<file path="src/rtl/ldpc_enc_ctrl.sv">
// Frame controller for the LDPC encoder: info intake, parity stepping/drain, codeword readout.
// Optional short-frame abort is compiled in with `define LDPC_ENC_FRAME_ERR_EN.
module ldpc_enc_ctrl #(
  parameter int unsigned PAR_LAT = 4
) (
  input  logic        clk,
  input  logic        reset,
  input  logic        rate,
  input  logic        sync_in,
  input  logic        din_vld,
  input  logic        dout_rdy,
  output logic [3:0]  fsm_state,
  output logic        din_rdy,
  output logic [12:0] wr_addr,
  output logic        par_en,
  output logic [8:0]  par_addr,
  output logic        dout_vld,
  output logic [13:0] rd_addr,
  output logic        dout_sel,
  output logic        sync_out,
  output logic        busy,
  output logic        frame_err
);

  // One-hot encoding doubles as the fsm_state output.
  typedef enum logic [3:0] {
    StIdle    = 4'b0001,
    StDataIn  = 4'b0010,
    StParity  = 4'b0100,
    StDataOut = 4'b1000
  } state_e;

  localparam logic [13:0] CwLast  = 14'd9215;
  localparam logic [3:0]  LatLast = 4'(PAR_LAT - 1);

  state_e      state_q, state_d;
  logic        rate_q, rate_d;
  logic [12:0] wr_addr_q, wr_addr_d;
  logic [8:0]  par_addr_q, par_addr_d;
  logic        drain_q, drain_d;
  logic [3:0]  lat_q, lat_d;
  logic [13:0] rd_addr_q, rd_addr_d;
  logic        frame_err_q, frame_err_d;

  logic [12:0] info_last;
  logic [8:0]  steps_last;
  logic [13:0] info_len;

  always_comb begin
    info_last  = rate_q ? 13'd6911 : 13'd4607;
    steps_last = rate_q ? 9'd143 : 9'd287;
    info_len   = rate_q ? 14'd6912 : 14'd4608;
  end

  always_comb begin
    state_d     = state_q;
    rate_d      = rate_q;
    wr_addr_d   = wr_addr_q;
    par_addr_d  = par_addr_q;
    drain_d     = drain_q;
    lat_d       = lat_q;
    rd_addr_d   = rd_addr_q;
    frame_err_d = 1'b0;
    unique case (state_q)
      StIdle: begin
        if (sync_in) begin
          state_d = StDataIn;
          rate_d  = rate;
        end
      end
      StDataIn: begin
        if (din_vld) begin
          if (wr_addr_q == info_last) state_d = StParity;
          else                        wr_addr_d = wr_addr_q + 13'd1;
        end
`ifdef LDPC_ENC_FRAME_ERR_EN
        if (!sync_in && !(din_vld && (wr_addr_q == info_last))) begin
          state_d     = StIdle;
          frame_err_d = 1'b1;
          rate_d      = 1'b0;
          wr_addr_d   = '0;
        end
`endif
      end
      StParity: begin
        if (!drain_q) begin
          if (par_addr_q == steps_last) begin
            drain_d = 1'b1;
            lat_d   = '0;
          end else begin
            par_addr_d = par_addr_q + 9'd1;
          end
        end else if (lat_q == LatLast) begin
          state_d = StDataOut;
          drain_d = 1'b0;
          lat_d   = '0;
        end else begin
          lat_d = lat_q + 4'd1;
        end
      end
      StDataOut: begin
        if (dout_rdy) begin
          if (rd_addr_q == CwLast) begin
            state_d    = StIdle;
            rate_d     = 1'b0;
            wr_addr_d  = '0;
            par_addr_d = '0;
            rd_addr_d  = '0;
          end else begin
            rd_addr_d = rd_addr_q + 14'd1;
          end
        end
      end
      default: state_d = StIdle;
    endcase
  end

  always_ff @(posedge clk or posedge reset) begin
    if (reset) begin
      state_q     <= StIdle;
      rate_q      <= 1'b0;
      wr_addr_q   <= '0;
      par_addr_q  <= '0;
      drain_q     <= 1'b0;
      lat_q       <= '0;
      rd_addr_q   <= '0;
      frame_err_q <= 1'b0;
    end else begin
      state_q     <= state_d;
      rate_q      <= rate_d;
      wr_addr_q   <= wr_addr_d;
      par_addr_q  <= par_addr_d;
      drain_q     <= drain_d;
      lat_q       <= lat_d;
      rd_addr_q   <= rd_addr_d;
      frame_err_q <= frame_err_d;
    end
  end

  assign fsm_state = state_q;
  assign din_rdy   = (state_q == StDataIn);
  assign wr_addr   = wr_addr_q;
  assign par_en    = (state_q == StParity) && !drain_q;
  assign par_addr  = par_addr_q;
  assign dout_vld  = (state_q == StDataOut);
  assign sync_out  = (state_q == StDataOut);
  assign rd_addr   = rd_addr_q;
  assign dout_sel  = (state_q == StDataOut) && (rd_addr_q >= info_len);
  assign busy      = (state_q != StIdle);
  assign frame_err = frame_err_q;

endmodule
</file>
<file path="config.mk">
export PLATFORM = ihp-sg13g2
export DESIGN_NAME = ldpc_enc_ctrl
export DESIGN_NICKNAME = d
export VERILOG_FILES = /design/src/rtl/ldpc_enc_ctrl.sv
export SDC_FILE = /design/constraint.sdc
export NUM_CORES = 1
export LEC_CHECK = 0
export ABC_AREA = 1
export ABC_CLOCK_PERIOD_IN_PS = 1800
export BUFFER_PORTS_ARGS = -buffer_cell sg13g2_buf_2
export CAP_MARGIN = 20
export CORE_UTILIZATION = 41
export CTS_CLUSTER_DIAMETER = 40
export DETAILED_ROUTE_END_ITERATION = 16
export PLACE_DENSITY = 0.61
export SLEW_MARGIN = 10
export SYNTH_ARGS = -nofsm -noshare
export SYNTH_HDL_FRONTEND = slang
export SYNTH_SLANG_ARGS = --single-unit
</file>
<file path="constraint.sdc">
create_clock -name clk -period 1.8 [get_ports clk]
set_clock_uncertainty 0.05 [all_clocks]
set_input_delay 0.18 -clock clk [delete_from_list [all_inputs] [get_ports clk]]
set_output_delay 0.18 -clock clk [all_outputs]
set_load 0.01 [all_outputs]
</file>
==> impl_results.md, run 1 <==
* Initial core utilization at between 40% and 50%
* Final setup viols at 0
* Hold-fix buffer count after cts at 0
* WL Metal2 at 4.417 mm
* HPWL after DPL at 6.400 mm
* Design Area, Final at 5106 sq um
* Max cap viols at 0
* Tcrit/Tclk final at 87.52%
* Max Clock Freq at 634.8 MHz
* Setup CP Type: flip-flop to flip-flop
* Util after Layout at 48.48%
* RSZ-0062 raised after global routing: no
* Largest cells by area after synthesis: dfrbpq_1 51%, nand2_1 7.9%, xnor2_1 5.6%
* Worst-path clk slew at around 0.05 ns
* Routed WL per cell at between 20 and 25 microns
* Critical Path Start: fsm_state[1]$_DFFE_PP0P_
* Crit path required time at between 1.5 and 2 ns
* Synth cell count leaders: 48 x nand2_1, 46 x dfrbpq_1, 44 x inv_1, 25 x a21oi_1
* Synthesized Nets at 300
* Post-synthesis mux area share at 0%
* Crit-path max cell delay at 0.21 ns
* Initial antenna violation count at 0
* #FFs+latches synth at 46
* Slew headroom at 87.59%
* Iteration count of the initial detailed-routing pass at 4
* Die Area at 19290 sq um
* Clock tree from TritonCTS: done
* FF/Latch Area at between 2000 and 2500 sq um
* CP cell instances: inv_1, nand2_1, nor3_2, nand2_1, nor2_2, nand2_1, nor3_2, nand2_1, nor2_1, nor2_1, nor3_1
* Worst Reg-to-Reg Cells at 11
* Max-fanout violation count at 0
* Cell Pwr Density at about 530 nW/um^2
* Drt total wl at 8.069 mm
* Peak fanout along the critical path at 6
* Die height at 138.9 microns
* Simple-gate share of the synthesized area at 25.99%
* CP arrival at between 1.5 and 2 ns
* R2R Setup Slk at 0.22 ns
* Largest net degree at the start of global routing at 9
* Well-tap cell count at 0
* Setup TNS at 0 ns
* Vias in the first global route at 2192
* Syn Std Cell Area at ~4400 sq um
* Nets at 373
* Port Buffers at 51
* Most frequent cell after synthesis: nand2_1
* Synth cell types at 27
* Metal4 wire length at 149 microns
* Slew Limit Fails at 0
* Synth Instances at 294
* Peak supply drop at ~0.0033 V
* Worst-Skew Late Latency at 0.23 ns
* Share of layout cells above drive strength 1 at a little under a quarter
* Largest family of logic cells by synthesized area: simple AND/OR/NAND/NOR gates
* Status: finished, final reports clean
* Max layer used: Metal4
* Post-CTS setup buffers at 0
* CORE AREA at 10530 sq um
* First-pass GRT wire length at between 10 and 15 mm
* I/O pin count at 53
* Final Hold Viols at 0
* Post-route DRC at 0
* Horiz. Die Dim at 138.9 microns
* Synth warn at 1
* Crit-path most repeated cell: nand2_1
* DRT iter0 DRCs at roughly 110
* Slew @ Worst Pin at a little over 0.3 ns
* Register area share after synthesis at 50.92%
* GPL Wtd Cong at 0.4882
* Via count at 2081
* FP Rows at 27
* Worst Hold Path Cells at 3
* HP Class: input pin to flip-flop
* Xor/xnor share of the synthesized area at 5.576%
* Area after DPL at between 4000 and 5000 sq um
* Root buf cell: buf_4
* Post-synth top area share at 50.92%
* H-tree depth at 3
* Clk buf depth at 2
* PostCTS Resize Cnt at 0
* DR vias/cell at 5.670
* Worst Hold End: fsm_state[0]$_DFFE_PP1P_
* Number of CTS-inserted buffers at 9
* CTS Sinks at between 40 and 50
* Endpoint class of the critical path: flip-flop
* Area occupied by multi-input gates at 1869 sq um
* Routed wl Metal3 at 3.501 mm
* Slowest CP cell: dfrbpq_1
* Startpoint type of the worst setup path: flip-flop
* Area grow syn2layout at 15.38%
* Syn Area/Cell at ~15 sq um
* Min Tclk post-route at 1.575 ns
* Compound-Gate Fraction of Synth Area at 10.66%
* Final ANT Viol Nets at 0
* Total grt overflow at 0
* Gr usage total at under 10%
* Final-layout fill cell count at between 600 and 700
* Hold_sp: sync_in
* Area leader, netlist: dfrbpq_1
* Pleak at 354.5 nW
* Worst reg2reg path startpoint: fsm_state[1]$_DFFE_PP0P_
* Reg-to-Reg End: rd_addr[13]$_DFFE_PP0P_
* Top flip-flop cell by instance count after synthesis: dfrbpq_1
* Antenna cell count at 0
worst max path at each step:
stage / endpoint / slack [ns] / cells after the start
6_report: rd_addr[13]$_DFFE_PP0P_ / 0.22 / 11
5_1_grt: rd_addr[13]$_DFFE_PP0P_ / 0.02 / 11
4_1_cts: dout_sel / 0.20 / 7
3_5_place_dp: rd_addr[13]$_DFFE_PP0P_ / 0.24 / 11
3_3_place_gp: rd_addr[13]$_DFFE_PP0P_ / 0.25 / 11
2_1_floorplan: wr_addr[8]$_DFFE_PP0P_ / 0.46 / 9
cells by family (layout without fill, tap and decap cells):
| family | count (synthesis) | after routing |
|---|---|---|
| other | 1 | 1 |
| DFF | 46 | 46 |
| and+or+nand+nor | 129 | 129 |
| xor gates and xnor gates | 17 | 17 |
| AOI/OAI and AO/OA | 51 | 51 |
| buffers and inverters | 50 | 123 |
cells in the final DEF (no fill, tap or decap), types with 6 or more instances in the layout:
cell / count
a21oi_1: 25
buf_1: 12
buf_2: 54
buf_4: 9
dfrbpq_1: 46
inv_1: 46
nand2_1: 48
nand2_2: 6
nand3_1: 7
nand4_1: 6
nor2_1: 24
nor2b_1: 7
nor3_1: 12
o21ai_1: 24
xnor2_1: 17
registers in the layout, indices dropped and copies added, names as in the netlist:
signal and count:
drain_q 1, par_addr 9, fsm_state 4, rd_addr 14, rate_q 1, wr_addr 13, lat_q 4
metal layers:
layer	vias to the layer above	global-route usage (%)
Metal4	0	0
Metal5	-	0
Metal1	1138	-
Metal2	920	15.73
Metal3	23	9.352
report_power, final:
part           switching, mW  total, mW  internal [mW]
Clock                  0.227      0.415          0.187
Sequential             0.101       1.69           1.59
Combinational          0.366      0.607          0.241
worst max-delay path: cells and delay by family, from the launching register on:
family	cells	cell delay, ns
and+or+nand+nor	10	1.10
DFF	1	0.21
buffers and inverters	1	0.08
layout make-up:
class                      instances  share of cell area (%)
sequential                        46                   44.14
multi-input combinational        197                   36.60
inverter                          46                   5.046
timing repair buffer              66                   11.30
tie                                1                  0.1421
clock buffer                       9                   2.559
clock inverter                     2                  0.2132
metrics by stage:
step / hold WS [ns] / worst slack (ns) / power [mW] / instances
final: 0.1067 / 0.2246 / 2.709 / 367
after global routing: 0.1074 / 0.01617 / 2.865 / 367
after CTS: 0.1043 / 0.2017 / 2.738 / 367
after detailed placement: 0.2365 / 0.2391 / 2.324 / 356
after global placement: 0.2367 / 0.2494 / 2.315 / 356
after floorplan: 0.2216 / 0.4598 / 2.069 / 294
Note: power is estimated with default switching activity, not from simulation.
==> inputs of run 2 (changes only) <==
ABC_AREA = unset   (was 1)
SETUP_SLACK_MARGIN = 0.02   (was unset)
==> impl_results.md, run 2 <==
* Initial antenna violation count at 0
* Max Clock Freq at 640.7 MHz
* Slew headroom at a little under nine tenths
* Area after DPL at a little over 5000 sq um
* Port Buffers at 51
* #FFs+latches synth at 46
* Post-synth top area share at 49.09%
* HP Class: input pin to flip-flop
* Largest family of logic cells by synthesized area: simple AND/OR/NAND/NOR gates
* GPL Wtd Cong at 0.4901
* Layout Cells excl Fill at between 300 and 400
* Pleak at 358.9 nW
* DR vias/cell at about 6.2
* CORE AREA at approximately 11000 sq um
* Area occupied by multi-input gates at 2125 sq um
* Synth Instances at 290
* Initial core utilization at 42.79%
* Slew Limit Fails at 0
* Horiz. Die Dim at 140.8 microns
* Post-route DRC at 0
* Status: finished, final reports clean
* Area leader, netlist: dfrbpq_1
* Post-CTS setup buffers at 0
* Compound-Gate Fraction of Synth Area at around an eighth
* Clock tree from TritonCTS: done
* Min Tclk post-route at about 1.6 ns
* Max reg flops at 14
* R2R Setup Slk at 0.24 ns
* HPWL after DPL at 6.929 mm
* Endpoint class of the critical path: flip-flop
* Die height at 140.8 microns
* Final setup viols at 0
* CP cell instances: nand4_1, or3_1, o21ai_1, buf_1, a21oi_1, xnor2_1, nor2_1
* CP arrival at 1.62 ns
* Cell Pwr Density at roughly 550 nW/um^2
* Root buf cell: buf_4
* FF/Latch Area at 2253 sq um
* Largest net degree at the start of global routing at 9
* Worst-Skew Late Latency at 0.23 ns
* Design Area, Final at between 5000 and 6000 sq um
* Setup CP Type: flip-flop to flip-flop
* Number of CTS-inserted buffers at 9
* Clk buf depth at 2
* Final ANT Viol Nets at 0
* PnR worst setup slack at 0.2392 ns
* Util after Layout at around half
* Syn Area/Cell at 15.83 sq um
* Nets at 368
* PostCTS Resize Cnt at 0
* FP Rows at 27
* Via count at 2232
* Register area share after synthesis at 49.09%
* Drt total wl at 8.946 mm
* Slew @ Worst Pin at 0.3673 ns
* DRT iter0 DRCs at approximately 210
* Most frequent cell after synthesis: dfrbpq_1
* Final-layout fill cell count at 664
* Syn Std Cell Area at around 4600 sq um
* Share of layout cells above drive strength 1 at 19.61%
* Xor/xnor share of the synthesized area at approximately 6%
* Synth cell count leaders: 46 x dfrbpq_1, 31 x o21ai_1, 28 x nor2_1, 20 x a21oi_1, 20 x nand2_1
* First-pass GRT wire length at 14.57 mm
* Placed cell count at ~350
* Hold-fix buffer count after cts at 0
* Post-synthesis mux area share at 0.3953%
* Peak fanout along the critical path at 8
* Gr usage total at approximately 6.5%
* Crit-path max cell delay at 0.27 ns
* Well-tap cell count at 0
* I/O pin count at 53
* Setup TNS at 0 ns
* Total grt overflow at 0
* Final Hold Viols at 0
* Vias in the first global route at about 2300
* Synthesized Nets at 296
* Max-fanout violation count at 0
* Synth cell types at 34
* Peak supply drop at 0.004249 V
* Dpl ws at 0.2712 ns
* RSZ-0062 raised after global routing: no
* H-tree depth at 3
* Startpoint type of the worst setup path: flip-flop
* CTS Sinks at 46
* Tcrit/Tclk final at 86.71%
* Synth warn at 1
* Die Area at 19830 sq um
* Simple-gate share of the synthesized area at 27.12%
* Area grow syn2layout at 14.35%
* Most common cell after layout, fill and taps aside: buf_2
* Top flip-flop cell by instance count after synthesis: dfrbpq_1
* Max cap viols at 0
* Most frequent cells in the layout: 53 x buf_2, 46 x dfrbpq_1, 31 x o21ai_1
* Worst-path clk slew at roughly 0.050 ns
* Antenna cell count at 0
* Iteration count of the initial detailed-routing pass at 4
* Routed WL per cell at 24.71 microns
* Crit path required time at 1.86 ns
* Slowest CP cell: dfrbpq_1
* Largest cells by area after synthesis: dfrbpq_1 49%, o21ai_1 6.1%, xnor2_1 4.7%
-- run 2: cell types whose count changed after synthesis, moves of 4 or more --
cell | previous run | this run
nand2_1 | 48 | 20
inv_1 | 44 | 19
nand3_1 | 7 | 16
o21ai_1 | 24 | 31
nand2_2 | 6 | 0
nand4_1 | 6 | 12
a21o_1 | 1 | 6
a21oi_1 | 25 | 20
and2_1 | 1 | 6
and3_1 | 0 | 5
nor2_1 | 24 | 28
nor3_2 | 4 | 0
xor2_1 | 0 | 4
-- run 2: final cells by class --
class                           instances  area share [%]
Clock inverter                          2          0.2074
Inverter                               20           2.109
Multi-Input combinational cell        213           40.48
Timing Repair Buffer                   71           11.65
Tie cell                                1          0.1383
Sequential cell                        46           42.93
Clock buffer                            9           2.489
-- run 2: through the flow --
step / power [mW] / hold slack (ns)
2_1_floorplan: 2.218 / 0.2412
3_3_place_gp: 2.503 / 0.2271
3_5_place_dp: 2.518 / 0.2285
4_1_cts: 2.928 / 0.1082
5_1_grt: 3.062 / 0.1164
6_report: 2.901 / 0.1273
-- run 2: power breakdown --
part / switching (mW) / total [mW] / internal (mW)
clock network: 0.223 / 0.411 / 0.187
logic: 0.357 / 0.668 / 0.311
registers: 0.182 / 1.82 / 1.64
-- run 2: cell families (layout without fill, tap and decap cells) --
family / after synthesis / count (layout)
buf+inv: 30 / 102
simple gates: 132 / 132
flops: 46 / 46
mux: 1 / 1
xor+xnor: 19 / 19
compound gates: 61 / 61
other cells: 1 / 1
-- run 2: critical path, delay by kind of cell (launching register included) --
kind	cells	cell delay, ns
buffers and inverters	1	0.20
AND/OR/NAND/NOR	3	0.45
XOR/XNOR	1	0.11
flip-flops	1	0.27
AO/OA/AOI/OAI	2	0.36
-- run 2: final timing paths --
kind	start	endpoint	cells past startpoint
worst max-delay path	par_addr[0]$_DFFE_PP0P_	par_addr[1]$_DFFE_PP0P_	7
worst min-delay path	sync_in	fsm_state[0]$_DFFE_PP1P_	3
worst max register to register	par_addr[0]$_DFFE_PP0P_	par_addr[1]$_DFFE_PP0P_	7
worst min register to register	rd_addr[3]$_DFFE_PP0P_	rd_addr[3]$_DFFE_PP0P_	1
max in group asynchronous	reset	lat_q[1]$_DFFE_PP0P_	5
min in group asynchronous	reset	rd_addr[0]$_DFFE_PP0P_	2
-- run 2: routing by layer --
metal   routed length [microns]  up-vias  global-route usage [%]  part of all wire [%]
Metal5                        9        -                       0                  0.10
Metal4                      102        2                       0                   1.1
Metal3                     3920       25                   10.19                    44
Metal2                     4915     1019                   16.40                    55
Metal1                        -     1186                       -                     -
==> inputs of run 3 (changes only) <==
CORE_UTILIZATION = 45   (was 41)
PLACE_DENSITY = 0.66   (was 0.61)
RECOVER_POWER = 100   (was unset)
==> impl_results.md, run 3 (synthesized netlist as in run 2, its figures left out) <==
* Setup CP Type: flip-flop to flip-flop
* First-pass GRT wire length at 14.11 mm
* Max reg flops at 14
* Peak supply drop at about 0.0044 V
* Nets at 367
* Vias in the first global route at about 2200
* Worst-Skew Late Latency at 0.23 ns
* Pleak at 311.1 nW
* Endpoint class of the critical path: flip-flop
* Total grt overflow at 0
* Final Hold Viols at 0
* Most common cell after layout, fill and taps aside: buf_1
* HPWL after DPL at 6.853 mm
* Die Area at 18500 sq um
* Metal4 wire length at 265 microns
* Horiz. Die Dim at 136 microns
* Routed wl Metal3 at 3.991 mm
* GPL Wtd Cong at 0.4810
* Max-fanout violation count at 0
* Final setup viols at 0
* I/O pin count at 53
* Post-route DRC at 0
* Min Tclk post-route at 1.568 ns
* DRT iter0 DRCs at 128
* Status: finished, final reports clean
* Slew Limit Fails at 0
* Setup TNS at 0 ns
* Gr usage total at 6.828%
* Final-layout fill cell count at 595
* Via count at 2208
* PostCTS Resize Cnt at 0
* Share of layout cells above drive strength 1 at 5.540%
* Worst-path clk slew at 0.05 ns
* Clock tree from TritonCTS: done
* Cell Pwr Density at 554.1 nW/um^2
* Iteration count of the initial detailed-routing pass at 4
* PnR worst setup slack at 0.2323 ns
* CTS Sinks at 46
* Startpoint type of the worst setup path: flip-flop
* DR vias/cell at 6.116
* Well-tap cell count at 0
* Antenna cell count at 0
* Routed WL per cell at between 20 and 25 microns
* Tcrit/Tclk final at 87.10%
* Design Area, Final at slightly above 5000 sq um
* CORE AREA at 9859 sq um
* Hold-fix buffer count after cts at 0
* Peak fanout along the critical path at 5
* RSZ-0062 raised after global routing: no
* CP arrival at between 1.5 and 2 ns
* Drt total wl at 8.787 mm
* Initial core utilization at 46.56%
* Initial antenna violation count at 0
* Post-CTS setup buffers at 0
* Number of CTS-inserted buffers at 9
* FP Rows at 26
* Area grow syn2layout at 11.62%
* Dpl ws at 0.2781 ns
* Area after DPL at ~5000 sq um
* Slew headroom at 81.90%
* H-tree depth at 3
* Root buf cell: buf_4
* WL Metal2 at roughly 4.5 mm
* Max Clock Freq at about 640 MHz
* Final ANT Viol Nets at 0
* Max cap viols at 0
* Port Buffers at 51
* Largest net degree at the start of global routing at 9
* Most frequent cells in the layout: 63 x buf_1, 46 x dfrbpq_1, 31 x o21ai_1
* HP Class: input pin to flip-flop
* Slew @ Worst Pin at 0.4539 ns
* Crit path required time at 1.85 ns
* Die height at around 140 microns
* Clk buf depth at 2
* Tot Pwr at 2.839 mW
run 3: cell type report:
| type | instances | area, sq um | share of cell area [%] |
|---|---|---|---|
| flip-flops and latches | 46 | 2253 | 43.98 |
| multi-input cells | 213 | 2090 | 40.79 |
| repair buffers | 70 | 520.7 | 10.16 |
| clock buffers | 9 | 130.6 | 2.550 |
| inverters | 20 | 110.7 | 2.160 |
| clock inverters | 2 | 10.89 | 0.2125 |
| tie cells | 1 | 7.258 | 0.1416 |
run 3: worst paths after layout:
kind / depth (start not counted) / slack (ns) / from / to
min: 3 / 0.11 / sync_in / fsm_state[0]$_DFFE_PP1P_
max in group asynchronous: 4 / 0.96 / reset / wr_addr[10]$_DFFE_PP0P_
min in group asynchronous: 2 / 0.24 / reset / rd_addr[6]$_DFFE_PP0P_
max reg2reg: 7 / 0.23 / rd_addr[8]$_DFFE_PP0P_ / par_addr[3]$_DFFE_PP0P_
max: 7 / 0.23 / rd_addr[8]$_DFFE_PP0P_ / par_addr[3]$_DFFE_PP0P_
min reg2reg: 1 / 0.25 / rd_addr[5]$_DFFE_PP0P_ / rd_addr[5]$_DFFE_PP0P_
run 3: per-layer routing:
layer / share of wire (%) / global-route usage (%)
Metal3: 45 / 11.18
Metal5: 0 / 0
Metal4: 3.0 / 0
Metal2: 52 / 16.75
run 3: through the flow:
| step | util (%) | cells | hold slack, ns |
|---|---|---|---|
| finish | 51.97 | 361 | 0.1097 |
| detailed placement | 51.73 | 350 | 0.2418 |
| floorplan | - | 290 | 0.2412 |
| global placement | 51.73 | 350 | 0.2256 |
| global route | 51.97 | 361 | 0.1111 |
| CTS | 53.17 | 361 | 0.1098 |
run 3: critical path: stages, from the launching register on:
cell      delay [ns]
dfrbpq_1        0.23
nand3_1         0.18
nor3_1          0.22
nand3_1         0.29
buf_1           0.17
a21oi_1         0.13
nand3b_1        0.11
o21ai_1         0.05
run 3: power breakdown:
part | total (mW) | internal (mW) | switching, mW
registers | 1.81 | 1.64 | 0.175
clock network | 0.412 | 0.187 | 0.224
logic | 0.613 | 0.267 | 0.347
total | 2.84 | 2.09 | 0.746
